<file path="src/rtl/audio_pkg.sv">
// Shared audio definitions: note codes, tone half-period math and the song table format.
package audio_pkg;

    localparam int unsigned HP_W    = 18;
    localparam int unsigned CODE_W  = 4;
    localparam int unsigned DUR_W   = 3;
    localparam int unsigned IDX_W   = 8;
    localparam int unsigned MAX_LEN = 256;

    localparam logic [CODE_W-1:0] NOTE_REST = 4'd0;
    localparam logic [CODE_W-1:0] NOTE_C4   = 4'd1;
    localparam logic [CODE_W-1:0] NOTE_CS4  = 4'd2;
    localparam logic [CODE_W-1:0] NOTE_D4   = 4'd3;
    localparam logic [CODE_W-1:0] NOTE_DS4  = 4'd4;
    localparam logic [CODE_W-1:0] NOTE_E4   = 4'd5;
    localparam logic [CODE_W-1:0] NOTE_F4   = 4'd6;
    localparam logic [CODE_W-1:0] NOTE_FS4  = 4'd7;
    localparam logic [CODE_W-1:0] NOTE_G4   = 4'd8;
    localparam logic [CODE_W-1:0] NOTE_GS4  = 4'd9;
    localparam logic [CODE_W-1:0] NOTE_A4   = 4'd10;
    localparam logic [CODE_W-1:0] NOTE_AS4  = 4'd11;
    localparam logic [CODE_W-1:0] NOTE_B4   = 4'd12;

    typedef struct packed {
        logic [CODE_W-1:0] code;
        logic [DUR_W-1:0]  dur;
    } song_entry_t;

    typedef song_entry_t [MAX_LEN-1:0] song_t;
    typedef logic [15:0][HP_W-1:0] hp_table_t;

    // Note frequency in hundredths of a hertz; 0 for rest and unused codes.
    function automatic longint unsigned note_centihz(input logic [CODE_W-1:0] code);
        case (code)
            NOTE_C4:  return 64'd26163;
            NOTE_CS4: return 64'd27718;
            NOTE_D4:  return 64'd29366;
            NOTE_DS4: return 64'd31113;
            NOTE_E4:  return 64'd32963;
            NOTE_F4:  return 64'd34923;
            NOTE_FS4: return 64'd36999;
            NOTE_G4:  return 64'd39200;
            NOTE_GS4: return 64'd41530;
            NOTE_A4:  return 64'd44000;
            NOTE_AS4: return 64'd46616;
            NOTE_B4:  return 64'd49388;
            default:  return 64'd0;
        endcase
    endfunction

    // round(clk_hz / (2*f)); only ever evaluated on constants.
    function automatic logic [HP_W-1:0] half_period(input int unsigned clk_hz,
                                                    input logic [CODE_W-1:0] code);
        longint unsigned two_f;
        two_f = 64'd2 * note_centihz(code);
        if (two_f == 64'd0) return '0;
        return HP_W'((64'(clk_hz) * 64'd100 + two_f / 64'd2) / two_f);
    endfunction

    function automatic hp_table_t build_hp_table(input int unsigned clk_hz);
        hp_table_t t;
        for (int i = 0; i < 16; i++) t[i] = half_period(clk_hz, CODE_W'(i));
        return t;
    endfunction

    function automatic song_t default_song();
        song_t s;
        s = '0;
        s[0]  = '{code: NOTE_C4,   dur: 3'd1};
        s[1]  = '{code: NOTE_C4,   dur: 3'd1};
        s[2]  = '{code: NOTE_G4,   dur: 3'd1};
        s[3]  = '{code: NOTE_G4,   dur: 3'd1};
        s[4]  = '{code: NOTE_A4,   dur: 3'd1};
        s[5]  = '{code: NOTE_A4,   dur: 3'd1};
        s[6]  = '{code: NOTE_G4,   dur: 3'd2};
        s[7]  = '{code: NOTE_F4,   dur: 3'd1};
        s[8]  = '{code: NOTE_F4,   dur: 3'd1};
        s[9]  = '{code: NOTE_E4,   dur: 3'd1};
        s[10] = '{code: NOTE_E4,   dur: 3'd1};
        s[11] = '{code: NOTE_D4,   dur: 3'd1};
        s[12] = '{code: NOTE_D4,   dur: 3'd1};
        s[13] = '{code: NOTE_C4,   dur: 3'd2};
        s[14] = '{code: NOTE_REST, dur: 3'd1};
        s[15] = '{code: NOTE_REST, dur: 3'd0};
        return s;
    endfunction

    localparam song_t DEFAULT_SONG = default_song();

endpackage

</file>
<file path="src/rtl/note_seq_rom.sv">
// Song table lookup; indices at or beyond LEN read back as the END marker.
module note_seq_rom
    import audio_pkg::*;
#(
    parameter int unsigned LEN  = 16,
    parameter song_t       SONG = DEFAULT_SONG
) (
    input  logic [7:0] idx,
    output logic [3:0] code_c,
    output logic [2:0] dur_c
);

    always_comb begin
        code_c = '0;
        dur_c  = '0;
        if (32'(idx) < LEN) begin
            code_c = SONG[idx].code;
            dur_c  = SONG[idx].dur;
        end
    end

endmodule

</file>
<file path="src/rtl/note_sequencer.sv">
// Melody sequencer: walks the song table and drives tone enable/half-period with articulation gaps.
module note_sequencer
    import audio_pkg::*;
#(
    parameter int unsigned CLK_HZ      = 100_000_000,
    parameter int unsigned BEAT_CYCLES = 25_000_000,
    parameter int unsigned GAP_CYCLES  = 1_000_000,
    parameter int unsigned LEN         = 16,
    parameter song_t       SONG        = DEFAULT_SONG
) (
    input  logic        clk,
    input  logic        rst_n,
    input  logic        start,
    input  logic        stop,
    input  logic        loop_en,
    output logic        tone_en,
    output logic [17:0] tone_half_period,
    output logic [3:0]  note_code,
    output logic [7:0]  step_idx,
    output logic        busy,
    output logic        done
);

    localparam int unsigned CNT_W    = $clog2(7 * BEAT_CYCLES);
    localparam hp_table_t   HP_TABLE = build_hp_table(CLK_HZ);

    typedef enum logic [1:0] {IDLE, LOAD, PLAY, GAP} state_t;

    state_t            state, state_nxt;
    logic [CNT_W-1:0]  cnt, cnt_nxt, play_cnt;
    logic              past_end, past_end_nxt;
    logic              tone_en_nxt, busy_nxt, done_nxt;
    logic [HP_W-1:0]   hp_nxt;
    logic [CODE_W-1:0] code_nxt, rom_code;
    logic [IDX_W-1:0]  idx_nxt;
    logic [DUR_W-1:0]  rom_dur;

    note_seq_rom #(
        .LEN  (LEN),
        .SONG (SONG)
    ) u_rom (
        .idx    (step_idx),
        .code_c (rom_code),
        .dur_c  (rom_dur)
    );

    // PLAY length reload: dur * BEAT_CYCLES - GAP_CYCLES - 1, selected among constants.
    always_comb begin
        play_cnt = '0;
        for (int d = 1; d <= 7; d++) begin
            if (rom_dur == DUR_W'(d)) play_cnt = CNT_W'(d * BEAT_CYCLES - GAP_CYCLES - 1);
        end
    end

    always_comb begin
        state_nxt    = state;
        cnt_nxt      = cnt;
        past_end_nxt = past_end;
        tone_en_nxt  = 1'b0;
        hp_nxt       = tone_half_period;
        code_nxt     = note_code;
        idx_nxt      = step_idx;
        busy_nxt     = busy;
        done_nxt     = 1'b0;

        if (stop && state != IDLE) begin
            state_nxt    = IDLE;
            cnt_nxt      = '0;
            past_end_nxt = 1'b0;
            hp_nxt       = '0;
            code_nxt     = '0;
            idx_nxt      = '0;
            busy_nxt     = 1'b0;
        end else begin
            case (state)
                IDLE: begin
                    if (start && !stop) begin
                        state_nxt    = LOAD;
                        idx_nxt      = '0;
                        busy_nxt     = 1'b1;
                        past_end_nxt = 1'b0;
                    end
                end
                LOAD: begin
                    if (past_end || rom_dur == '0) begin
                        past_end_nxt = 1'b0;
                        idx_nxt      = '0;
                        if (!loop_en) begin
                            state_nxt = IDLE;
                            done_nxt  = 1'b1;
                            busy_nxt  = 1'b0;
                            hp_nxt    = '0;
                            code_nxt  = '0;
                        end
                    end else begin
                        state_nxt   = PLAY;
                        code_nxt    = rom_code;
                        hp_nxt      = HP_TABLE[rom_code];
                        cnt_nxt     = play_cnt;
                        tone_en_nxt = (rom_code != '0);
                    end
                end
                PLAY: begin
                    if (cnt == '0) begin
                        state_nxt = GAP;
                        cnt_nxt   = CNT_W'(GAP_CYCLES - 1);
                    end else begin
                        cnt_nxt     = cnt - 1'b1;
                        tone_en_nxt = (note_code != '0);
                    end
                end
                GAP: begin
                    if (cnt == '0) begin
                        state_nxt    = LOAD;
                        idx_nxt      = step_idx + 1'b1;
                        past_end_nxt = (step_idx == IDX_W'(LEN - 1));
                    end else begin
                        cnt_nxt = cnt - 1'b1;
                    end
                end
            endcase
        end
    end

    always_ff @(posedge clk or negedge rst_n) begin
        if (!rst_n) begin
            state            <= IDLE;
            cnt              <= '0;
            past_end         <= 1'b0;
            tone_en          <= 1'b0;
            tone_half_period <= '0;
            note_code        <= '0;
            step_idx         <= '0;
            busy             <= 1'b0;
            done             <= 1'b0;
        end else begin
            state            <= state_nxt;
            cnt              <= cnt_nxt;
            past_end         <= past_end_nxt;
            tone_en          <= tone_en_nxt;
            tone_half_period <= hp_nxt;
            note_code        <= code_nxt;
            step_idx         <= idx_nxt;
            busy             <= busy_nxt;
            done             <= done_nxt;
        end
    end

endmodule

</file>
<file path="config.mk">
export PLATFORM = asap7
export DESIGN_NAME = note_sequencer
export DESIGN_NICKNAME = d
export VERILOG_FILES = /design/src/rtl/audio_pkg.sv /design/src/rtl/note_seq_rom.sv /design/src/rtl/note_sequencer.sv
export SDC_FILE = /design/constraint.sdc
export NUM_CORES = 1
export LEC_CHECK = 0
export BUFFER_PORTS_ARGS = -buffer_cell BUFx4_ASAP7_75t_R
export CORE_MARGIN = 1
export CORE_UTILIZATION = 44
export CORNER = BC
export DETAILED_ROUTE_END_ITERATION = 7
export HOLD_SLACK_MARGIN = 5.0
export SETUP_SLACK_MARGIN = 20.0
export SLEW_MARGIN = 20
export SYNTH_ARGS = -nofsm -noshare
export SYNTH_HDL_FRONTEND = slang
export SYNTH_SLANG_ARGS = --single-unit
</file>
<file path="constraint.sdc">
# times in ps, capacitances in fF
create_clock -name clk -period 610 [get_ports clk]
set_input_delay 152.5 -clock clk [delete_from_list [all_inputs] [get_ports clk]]
set_output_delay 152.5 -clock clk [all_outputs]
set_load 1 [all_outputs]
</file>
Word-level counts from Yosys, hierarchy flattened
Memory sizes are Yosys's and may differ from the RTL's.
Index checks and enable logic that the tools add are counted.
W data, S select, Z words.
{"block": "word_totals", "register_bits": 64, "romBits": 2080, "in_bits": 5, "output_inout_bits": 33, "word_cells": 109, "n_memories": 2}
{"name": "(name not given)", "words": 256, "width": 7, "rd": 1, "rd_ports_with_merged_regs": 0, "write_ports": 0, "line_no": "note_seq_rom.sv:17", "rtl": "code_c = SONG[idx].code;"}
{"name": "(name not given)", "words": 16, "width": 18, "rd": 1, "rd_ports_with_merged_regs": 0, "write_ports": 0, "line_no": "note_sequencer.sv:98", "rtl": "hp_nxt = HP_TABLE[rom_code];"}
{"block": "classes", "add_sub_neg": 2, "order_cmp": 3, "n_eq_ne": 20, "muxes": 54, "n_reduce_logical": 19}
{"op": "$mux W28", "count": 9}
{"op": "$mux W18", "count": 5}
{"op": "$pmux W28 S3", "count": 1}
{"op": "$mux W8", "count": 4}
{"op": "$logic_not A28 Y1", "count": 1}
{"op": "$sub A28 B1 Y28 const B", "count": 1}
{"op": "$mux W26", "count": 1}
{"op": "$mux W25", "count": 1}
{"op": "$ne A3 B3 Y1 const B", "count": 8}
{"op": "$pmux W8 S3", "count": 1}
{"op": "$mux W4", "count": 5}
{"op": "$reduce_bool A4 Y1", "count": 4}
{"op": "$mux W1", "count": 15}
{"op": "$eq A3 B3 Y1 const B", "count": 4}
{"op": "$mux W2", "count": 6}
{"op": "$reduce_and A4 Y1", "count": 3}
{"op": "$lt A8 B9 Y1 const B", "count": 1}
{"op": "$add A8 B1 Y8 const B", "count": 1}
{"op": "$eq A8 B4 Y1 const B", "count": 1}
{"op": "$lt A8 B5 Y1 const B", "count": 1}
{"op": "$pmux W2 S4", "count": 1}
{"op": "$mux W7", "count": 1}
{"op": "$eq A3 B2 Y1 const B", "count": 2}
{"op": "$lt A4 B5 Y1 const B", "count": 1}
{"op": "other kinds (16)", "count": 20}

Logic depth before layout (Yosys ltp)
Gate-level depths: netlist (run 1).
{"block": "depth", "ltp_word": 14, "mapped_depth": 10, "mapped_depth_nobuf": 7}

Cells and area by module
A second synthesis (run 1) with hierarchy kept.
{"block": "unflattened", "cells_unflattened": 526, "area_unflattened_um2": 70.946}
{"module": "note_sequencer", "n_inst": 1, "cells_per_inst": 497, "area_per_inst_um2": 68.380, "seq_area_each_um2": 24.261}
{"module": "note_seq_rom", "n_inst": 1, "cells_per_inst": 29, "area_per_inst_um2": 2.566, "seq_area_each_um2": 0.000}

Worst setup path after synthesis (run 1)
Ideal clock, no wire load.
{"block": "synth_path", "path_type": "input -> register", "startpoint": "input stop", "endpoint": "register step_idx[5]", "setup_time_ps": 15.3, "arrival_time_ps": 296.8, "required_time_ps": 594.7, "setup_slack_ps": 297.9, "path_stages": 8, "n_path_buf": 2, "cell_sequence": "BUFx2 INVx1 AO21x1 OA21x2 OA21x2 BUFx2 AOI21x1 AOI211x1"}
{"block": "synth_between", "elab_chain_len": 4, "word_cells_on_any_way": 9, "cone_classes": "3 x eq/ne; 1 x mux; 5 x reduce/logical"}
{"element": "from (decl)", "line_no": "note_sequencer.sv:14", "rtl": "input logic stop,"}
{"element": "$logic_not A1 Y1", "line_no": "note_sequencer.sv:77", "rtl": "if (start && !stop) begin"}
{"element": "$logic_and A1 B1 Y1", "line_no": "note_sequencer.sv:77"}
{"element": "$ne A3 B3 Y1 (no source line)"}
{"element": "$reduce_and A4 Y1 (no source line)"}
{"element": "to (signal assigned)", "line_no": "note_sequencer.sv:143", "rtl": "step_idx <= idx_nxt;"}
{"element": "to (decl)", "line_no": "note_sequencer.sv:19", "rtl": "output logic [7:0] step_idx,"}
Several ways; a longest one is shown, not always the timed one.
A chain may end at the register's enable or synchronous reset.

Final worst setup path (run 1)
{"block": "layout_path", "startpoint": "register step_idx[0]", "endpoint": "output step_idx[0]"}
No word-level cell between the ends.

==> flow_summary.yaml, run 1 <==
sta:
  rsz0062_at_grt: "no"
  slew_headroom_pct: 56.80
  drv_slew: 0
  final.setup.tns_ps: 0
  min_period_ps: 351.7
  setup_ws_ps: 258.3
  holdWs_ps: 39.26
  tightest_slew_ps: 138.2
  fin_crit_sh_pct: 57.66
  fin_skew_ps: 3.050
  finalHoldViolCount: 0
  fmax_mhz: 2843
  finalSetupViolCount: 0
pwr:
  swShare_pct: 40.17
  p_seq_share_pct: 32.3
  p_leak_nw: 33.84
  pwr-share-clk_pct: 20.5
  totalPowerFinal_mw: 0.6838
  p_int_mw: 0.4091
  powerDensity_nw_per_um2: 10560
  switchingPower_mw: 0.2747
  ir_drop_mv: 4.974
  combPwrFrac_pct: 47.3
floorplan:
  die_x_microns: 13.31
  io_pins: 38
  core_area_sq_um: 124.3
  fp-row-count: 41
  die_y_microns: 13.31
  start_util_pct: 45.23
  die_area_sq_um: 177.0
logic_synthesis:
  ys_warn_count: 1
  syn_inst: 423
  yosysSeqAreaShare_pct: 39.77
  syn_area_per_cell_sq_um: 0.1329
  synth.ff_latch_count: 59
  synthesis.area_sq_um: 56.24
  ys_types: 37
worst_hold_path:
  hold_path.class: "reg -> reg"
clock_network:
  h-tree-depth: 3
  hold_buffers: 0
  cts_buffers: 9
  tritoncts: "done"
  clk_latency_ps: 46
  clk_pin_slew_ps: 16
  post_cts_resized: 0
  cts_post_setup_buffers_inserted: 0
  root_buffer: "BUFx4"
  cts_sinks: 59
  cts_buffer_depth: 2
final_layout:
  fillers: 674
  multi_input_area_sq_um: 28.87
  drive_gt1_share_pct: 25.30
  seqCellArea_sq_um: 22.37
  area.growth.synth_to_final_pct: 15.17
  final_cell_mix: "DFFASRHQNx1 (59), TIEHIx1 (59), INVx1 (53)"
  fin_nets: 506
  fin_area_sq_um: 64.76
  stdcell_count: 588
  final_core_util_pct: 52.09
  num_antenna_cells: 0
route:
  dr_total_vias: 4224
  routed_via_density: 7.184
  drc: 0
  drtAntennaViolNets: 0
  firstDrtPassIters: 4
  drt-total-wl_microns: 1168
  post_drt_wl_per_cell_microns: 1.986
  first_iter_violations: 112
global_route:
  grt_pass1_wl_microns: 1849
  grt_usage_pct: 8.077
  grt_max_degree: 60
  grt_pass1_vias: 3710
  gr-total-overflow: 0
critical_path:
  crit_required_ps: 458
  path_cells: "INVx1, BUFx4"
  worstPathMaxFanout: 18
  slowest_stage: "DFFASRHQNx1"
  crit_path_max_incr_delay_ps: 84
  start_kind: "flop"
  cp-end-kind: "primary output"
  cp.arrival_ps: 199
  worst-setup-path-type: "reg -> out"
place:
  hpwl_microns: 822.9
  placed_area_sq_um: 62.65
  place_congestion: 0.5453
  pre_cts_slack_ps: 254.6
  port_buffers: 37
  dp.cells: 572
job:
  cap_violations: 0
outcome:
  outcome: "finished clean"
[power groups by stage]
stage / logic (mW) / registers [mW] / clock network [mW]
after detailed placement: 0.323 / 0.223 / 0
after floorplan: 0.294 / 0.203 / 0
final: 0.323 / 0.221 / 0.140
after CTS: 0.324 / 0.220 / 0.142
after global routing: 0.338 / 0.224 / 0.147
after global placement: 0.319 / 0.222 / 0
[synthesized netlist by cell type]
| cell type | n | area, sq um |
|---|---|---|
| AND2x2 | 17 | 1.487 |
| AO221x1 | 4 | 0.5832 |
| DFFASRHQNx1 | 59 | 22.37 |
| NOR2x1 | 15 | 1.312 |
| NAND2x1 | 19 | 1.662 |
| AO33x2 | 1 | 0.1458 |
| AOI211x1 | 3 | 0.5249 |
| AND4x2 | 1 | 0.1166 |
| BUFx6f | 5 | 0.7290 |
| OA21x2 | 28 | 2.858 |
| BUFx3 | 2 | 0.1750 |
| INVx1 | 53 | 2.318 |
| OR3x1 | 16 | 1.400 |
| AOI21x1 | 13 | 1.516 |
| NAND2x2 | 1 | 0.1458 |
| AO22x1 | 6 | 0.7873 |
| AOI22x1 | 4 | 0.5832 |
| AND5x1 | 3 | 0.3499 |
| AO21x1 | 41 | 3.587 |
| AO21x2 | 3 | 0.3062 |
| BUFx2 | 23 | 1.677 |
| AOI221x1 | 1 | 0.2041 |
| XOR2x2 | 1 | 0.1604 |
| AND3x1 | 30 | 2.624 |
| OAI22x1 | 7 | 1.021 |
| OR4x1 | 3 | 0.3062 |
| INVx2 | 1 | 0.05832 |
| NOR3x1 | 1 | 0.1604 |
| AND4x1 | 23 | 2.347 |
| OR2x2 | 4 | 0.3499 |
| AO32x1 | 2 | 0.2333 |
| XNOR2x2 | 4 | 0.6415 |
| NAND3x1 | 3 | 0.4811 |
| OA211x2 | 10 | 1.166 |
| OAI21x1 | 13 | 1.516 |
| TIEHIx1 | 1 | 0.04374 |
| AO22x2 | 2 | 0.2916 |
[critical path: cells and delay by family, from the launching register on]
family                 cells  cell delay [ps]
DFF                        1               84
buffers and inverters      2               66
[area by class of cell]
| cell class | count | share of cell area (%) |
|---|---|---|
| tie | 59 | 3.985 |
| multi-input combinational | 279 | 44.57 |
| sequential | 59 | 34.53 |
| tap | 82 | 3.692 |
| timing repair buffer | 39 | 6.281 |
| clock inverter | 2 | 0.2251 |
| clock buffer | 14 | 3.039 |
| inverter | 54 | 3.670 |
[registers in the layout, indices dropped and copies added, names as in the netlist]
name and flops:
cnt 28, tone_half_period 14, step_idx 8, note_code 3, state 2, busy 1, done 1, past_end 1
tone_en 1
[cell families after synthesis]
group                     count (synthesis)  synth area share [%]
AOI/OAI and AO/OA                       138                 27.25
xor gates and xnor gates                  5                 1.426
buffers and inverters                    84                 8.815
DFF                                      59                 39.77
other                                     1               0.07778
and+or+nand+nor                         136                 22.66
[worst paths after layout]
path                                        endpoint  slack [ps]        start  depth (start not counted)
worst max register to register               cnt[16]         272       cnt[0]                          6
min in group asynchronous        tone_half_period[7]         121        rst_n                          1
worst min-delay path                          cnt[3]          39       cnt[3]                          1
max in group asynchronous       tone_half_period[11]         455        rst_n                          1
worst max-delay path                     step_idx[0]         258  step_idx[0]                          2
worst min register to register                cnt[3]          39       cnt[3]                          1
[layer usage]
layer	part of all wire (%)	routed length, microns	global-route usage [%]	vias to the layer above
M1	-	-	-	1584
M2	43	499	19.91	2381
M3	48	559	15.16	223
M4	6.7	78	1.880	36
M5	2.6	30	2.945	0
M6	0	0	0	0
M7	0	0	0	-
No activity file was read; power rests on OpenSTA's default activity.
==> inputs of run 2 (changes only) <==
PLACE_DENSITY = 0.66   (was not set)
clock period = 295 ps   (was 610 ps; I/O delays follow)
==> flow_summary.yaml, run 2 (synthesized netlist as in run 1, its figures left out) <==
outcome:
  outcome: "finished clean"
critical_path:
  cp-end-kind: "flop"
  crit_path_max_incr_delay_ps: 56
  critPathTopFamily: "simple AND/OR/NAND/NOR gates"
  worst-setup-path-type: "reg -> reg"
  cp.arrival_ps: 297
  regToRegStartpoint: "step_idx[4]"
  crit_top_cell: "AND4x1"
  start_kind: "flop"
  path_cells: "AND4x1, AND4x1, AOI21x1, AOI21x1, BUFx6f, AND4x1, AOI211x1"
  r2r_cells: 7
  cp_num_buf_inv: 1
  r2r_slack_ps: 38
  slowest_stage: "DFFASRHQNx1"
  crit_required_ps: 335
  crit_start: "step_idx[4]"
  r2r_end: "cnt[19]"
  worstPathMaxFanout: 15
final_layout:
  fin_area_sq_um: 65.96
  top_regs: "cnt x28, tone_half_period x14, step_idx x8"
  num_antenna_cells: 0
  area.growth.synth_to_final_pct: 17.29
  multi_input_area_sq_um: 28.87
  final_cell_mix: "DFFASRHQNx1 (59), TIEHIx1 (59), INVx1 (53)"
  fillers: 672
  final_core_util_pct: 53.05
  seqCellArea_sq_um: 22.37
  largest-register: "cnt"
  largest_reg_flops: 28
  drive_gt1_share_pct: 27.59
  fin_nets: 522
route:
  first_iter_violations: 119
  drc: 0
  wl_m4_microns: 95
  routed_via_density: 7.184
  dr_total_vias: 4339
  firstDrtPassIters: 4
  drt-total-wl_microns: 1174
  drtAntennaViolNets: 0
  post_drt_wl_per_cell_microns: 1.944
  wl_m3_microns: 555
  wl_m2_microns: 495
sta:
  final.setup.tns_ps: 0
  slew_headroom_pct: 60.54
  min_period_ps: 257.2
  drv_slew: 0
  tightest_slew_ps: 126.3
  fmax_mhz: 3889
  finalSetupViolCount: 0
  finalHoldViolCount: 0
  setup_ws_ps: 37.83
  fin_skew_ps: 3.493
  rsz0062_at_grt: "no"
  fin_crit_sh_pct: 87.18
clock_network:
  clk_latency_ps: 47
  cts_buffer_depth: 2
  clk_pin_slew_ps: 17
  hold_buffers: 0
  root_buffer: "BUFx4"
  cts_post_setup_buffers_inserted: 0
  cts_buffers: 9
  tritoncts: "done"
  post_cts_resized: 0
  h-tree-depth: 3
  cts_sinks: 59
worst_hold_path:
  min_from: "cnt[3]"
  hold_path.class: "reg -> reg"
  min_to: "cnt[3]"
  hold_depth: 1
place:
  port_buffers: 37
  placed_area_sq_um: 64.11
  place_congestion: 0.5728
  hpwl_microns: 857.8
  pre_cts_slack_ps: 41.67
pwr:
  p_leak_nw: 35.37
  totalPowerFinal_mw: 1.415
  ir_drop_mv: 7.626
  powerDensity_nw_per_um2: 21450
floorplan:
  die_area_sq_um: 177.0
  die_y_microns: 13.31
  start_util_pct: 45.23
  fp-row-count: 41
  io_pins: 38
  die_x_microns: 13.31
  core_area_sq_um: 124.3
global_route:
  grt_usage_pct: 8.243
  grt_max_degree: 60
  grt_pass1_vias: 3906
  gr-total-overflow: 0
  grt_pass1_wl_microns: 1904
job:
  cap_violations: 0
[run 2: changes by cell type in the layout (fill, tap and decap cells not counted)]
cell    delta
BUFx12     -1
BUFx2      +1
BUFx3     +15
BUFx6f     +1
BUFx8      -1
INVx3      +1
[run 2: final cells by class]
cell class / count / share of cell area [%]
flip-flops and latches: 59 / 33.91
inverters: 54 / 3.603
clock inverters: 3 / 0.3316
clock buffers: 13 / 2.476
well taps: 82 / 3.625
multi-input cells: 279 / 43.77
repair buffers: 55 / 8.378
tie cells: 59 / 3.912
[run 2: power breakdown]
part	internal (mW)	switching [mW]	total [mW]
registers	0.347	0.0961	0.443
logic	0.349	0.365	0.714
clock network	0.142	0.116	0.258
total	0.838	0.577	1.42
[run 2: how the worst max path moves through the flow]
stage / cells after the start / endpoint / slack [ps]
global route: 7 / cnt[23] / 32
CTS: 7 / cnt[19] / 41
detailed placement: 7 / cnt[12] / 42
finish: 7 / cnt[19] / 38
global placement: 7 / cnt[26] / 44
floorplan: 9 / cnt[10] / 43
[run 2: metrics by stage]
step                      hold WS, ps  instances
final                           39.98        604
after global routing            41.84        604
after CTS                       40.03        604
after detailed placement        39.49        588
after global placement          39.47        588
after floorplan                 37.28        481
[run 2: metal layers]
layer  share of wire, %  vias up  GRT usage [%]
M1                    -     1616              -
M5                  2.4        0          2.389
M2                   42     2460          20.61
M7                    0        -              0
M3                   47      230          15.56
M4                  8.1       33          2.103
M6                    0        0              0
==> inputs of run 3 (changes only) <==
--- a/config.mk
+++ b/config.mk
@@ -18,2 +18,4 @@
 export SYNTH_HDL_FRONTEND = slang
+export SYNTH_HIERARCHICAL = 1
+export SYNTH_MINIMUM_KEEP_SIZE = 0
 export SYNTH_SLANG_ARGS = --single-unit
==> constraint.sdc (replaced) <==
# times in ps, capacitances in fF
create_clock -name clk -period 295 [get_ports clk]
set_input_delay 29.5 -clock clk [delete_from_list [all_inputs] [get_ports clk]]
set_output_delay 29.5 -clock clk [all_outputs]
set_load 1 [all_outputs]
==> flow_summary.yaml, run 3 <==
floorplan:
  io_pins: 38
  start_util_pct: 45.21
  die_area_sq_um: 216.0
  die_x_microns: 14.70
  fp-row-count: 46
  die_y_microns: 14.70
  core_area_sq_um: 156.9
place:
  port_buffers: 37
  place_congestion: 0.5543
  hpwl_microns: 1102
  placed_area_sq_um: 78.25
pwr:
  p_leak_nw: 43.84
  ir_drop_mv: 4.107
  powerDensity_nw_per_um2: 19010
route:
  drtAntennaViolNets: 0
  routed_via_density: 7.864
  drc: 0
  drt-total-wl_microns: 1585
  first_iter_violations: 158
  firstDrtPassIters: 4
  post_drt_wl_per_cell_microns: 2.180
  dr_total_vias: 5717
logic_synthesis:
  synth_area_leaders: "DFFASRHQNx1 (34%), OA211x2 (4.6%), OAI22x1 (4.5%)"
  synth_top_area_cell: "DFFASRHQNx1"
  synthesis.area_sq_um: 70.95
  syn_area_per_cell_sq_um: 0.1349
  ys_types: 45
  yosysMostFrequentCell: "INVx1"
  syn_inst: 526
  synth_common_cells: "INVx1 (68), DFFASRHQNx1 (64), AND3x1 (33), AO21x1 (33), BUFx2 (29)"
  async_flop_share_pct: 100.0
  synth.ff_latch_count: 64
  synthFlopType: "DFFASRHQNx1"
  yosysSeqAreaShare_pct: 34.20
  yosys.area.top_type_share_pct: 34.20
  ys_warn_count: 33
global_route:
  busiest_layer: "M2"
  grt_pass1_wl_microns: 2537
  grtUsagem2_pct: 21.49
  grt.m4_usage_pct: 2.513
  grt_pass1_vias: 5032
  m3_usage_pct: 18.65
  grt_max_degree: 65
  grt_usage_pct: 9.185
  gr-total-overflow: 0
sta:
  tightest_slew_ps: 122.4
  slew_headroom_pct: 61.76
  finalHoldViolCount: 0
  finalSetupViolCount: 0
  fmax_mhz: 3718
  fin_skew_ps: 3.002
  drv_slew: 0
  min_period_ps: 268.9
  rsz0062_at_grt: "no"
  fin_crit_sh_pct: 91.17
final_layout:
  area.growth.synth_to_final_pct: 14.47
  largest-register: "cnt"
  fin_area_sq_um: 81.21
  largest_reg_flops: 28
  final_cell_mix: "DFFASRHQNx1 (64), TIEHIx1 (64), INVx1 (60)"
  num_antenna_cells: 0
  fin_nets: 637
  top_regs: "cnt x28, tone_half_period x18, step_idx x8"
  drive_gt1_share_pct: 31.50
  final_core_util_pct: 51.75
clock_network:
  tritoncts: "done"
  cts_buffers: 9
  root_buffer: "BUFx4"
  h-tree-depth: 3
  clk_latency_ps: 48
  clk_pin_slew_ps: 18
  cts_sinks: 64
  cts_buffer_depth: 2
job:
  cap_violations: 0
critical_path:
  worst-setup-path-type: "reg -> reg"
  cp.arrival_ps: 305
  worstPathMaxFanout: 9
  start_kind: "flop"
  cp-end-kind: "flop"
  crit_required_ps: 331
worst_hold_path:
  hold_path.class: "in -> reg"
outcome:
  outcome: "finished clean"
==> run 3: cell families after synthesis <==
group                    share of synthesized area, %
AO/OA/AOI/OAI                                   29.28
XOR/XNOR                                        1.356
adder cells (fa/ha/maj)                        0.5754
buffers and inverters                           10.73
flip-flops                                      34.20
other                                          0.1233
AND/OR/NAND/NOR                                 23.74
==> run 3: worst paths after layout <==
path / from / to / slack [ps] / depth (start not counted)
worst min-delay path: loop_en / done / 8 / 3
min in group asynchronous: rst_n / cnt[18] / 12 / 2
worst max register to register: step_idx[1] / step_idx[3] / 26 / 10
max in group asynchronous: rst_n / tone_half_period[8] / 252 / 2
worst max-delay path: step_idx[1] / step_idx[3] / 26 / 10
worst min register to register: cnt[23] / cnt[23] / 37 / 1
==> run 3: through the flow <==
stage	setup TNS (ps)	std cells	power [mW]	setup WS (ps)	hold slack (ps)
detailed placement	-7.317	700	1.276	-2.641	37.66
global placement	0	700	1.272	2.580	37.41
floorplan	-7.065	589	1.175	-4.397	12.60
finish	0	727	1.544	26.05	8.269
global route	0	727	1.598	20.35	5.289
CTS	0	724	1.528	21.53	6.399
==> run 3: cell type report <==
cell class                 instances  area (sq um)
clock buffer                      10         1.094
clock inverter                     6        0.5249
fill                             826         75.73
inverter                          71         3.295
multi-input combinational        346         39.42
sequential                        64         24.26
tap                               92         2.683
tie                               65         2.843
timing repair buffer              73         7.086
==> run 3: critical path: stages (launching register included) <==
cell	delay (ps)
DFFASRHQNx1	47
INVx2	18
INVx1	17
AND3x1	17
OA211x2	24
OA31x2	25
AND3x4	28
AOI221x1	14
BUFx6f	18
AND5x1	28
OA21x2	16
==> run 3: timing repair <==
action | CTS | global route
endpoints found under the hold margin | 7 | 0
gates resized for setup | 3 | 7
gates cloned | 2 | 0
hold buffers | 1 | 0
endpoints found under the setup margin | 21 | 28
setup buffers | 5 | 3
pin swaps | 2 | 2
==> run 3: metal layers <==
metal / vias up / share of wire, % / wire, microns
M6: 0 / 0 / 0
M7: - / 0 / 0
M3: 366 / 51 / 808
M2: 3236 / 37 / 591
M1: 2077 / - / -
M5: 0 / 1.9 / 30
M4: 38 / 9.8 / 155
==> run 3: power breakdown <==
part           internal (mW)  total (mW)  switching, mW
combinational          0.372       0.826          0.454
sequential             0.379       0.481          0.101
clock                  0.101       0.237          0.137
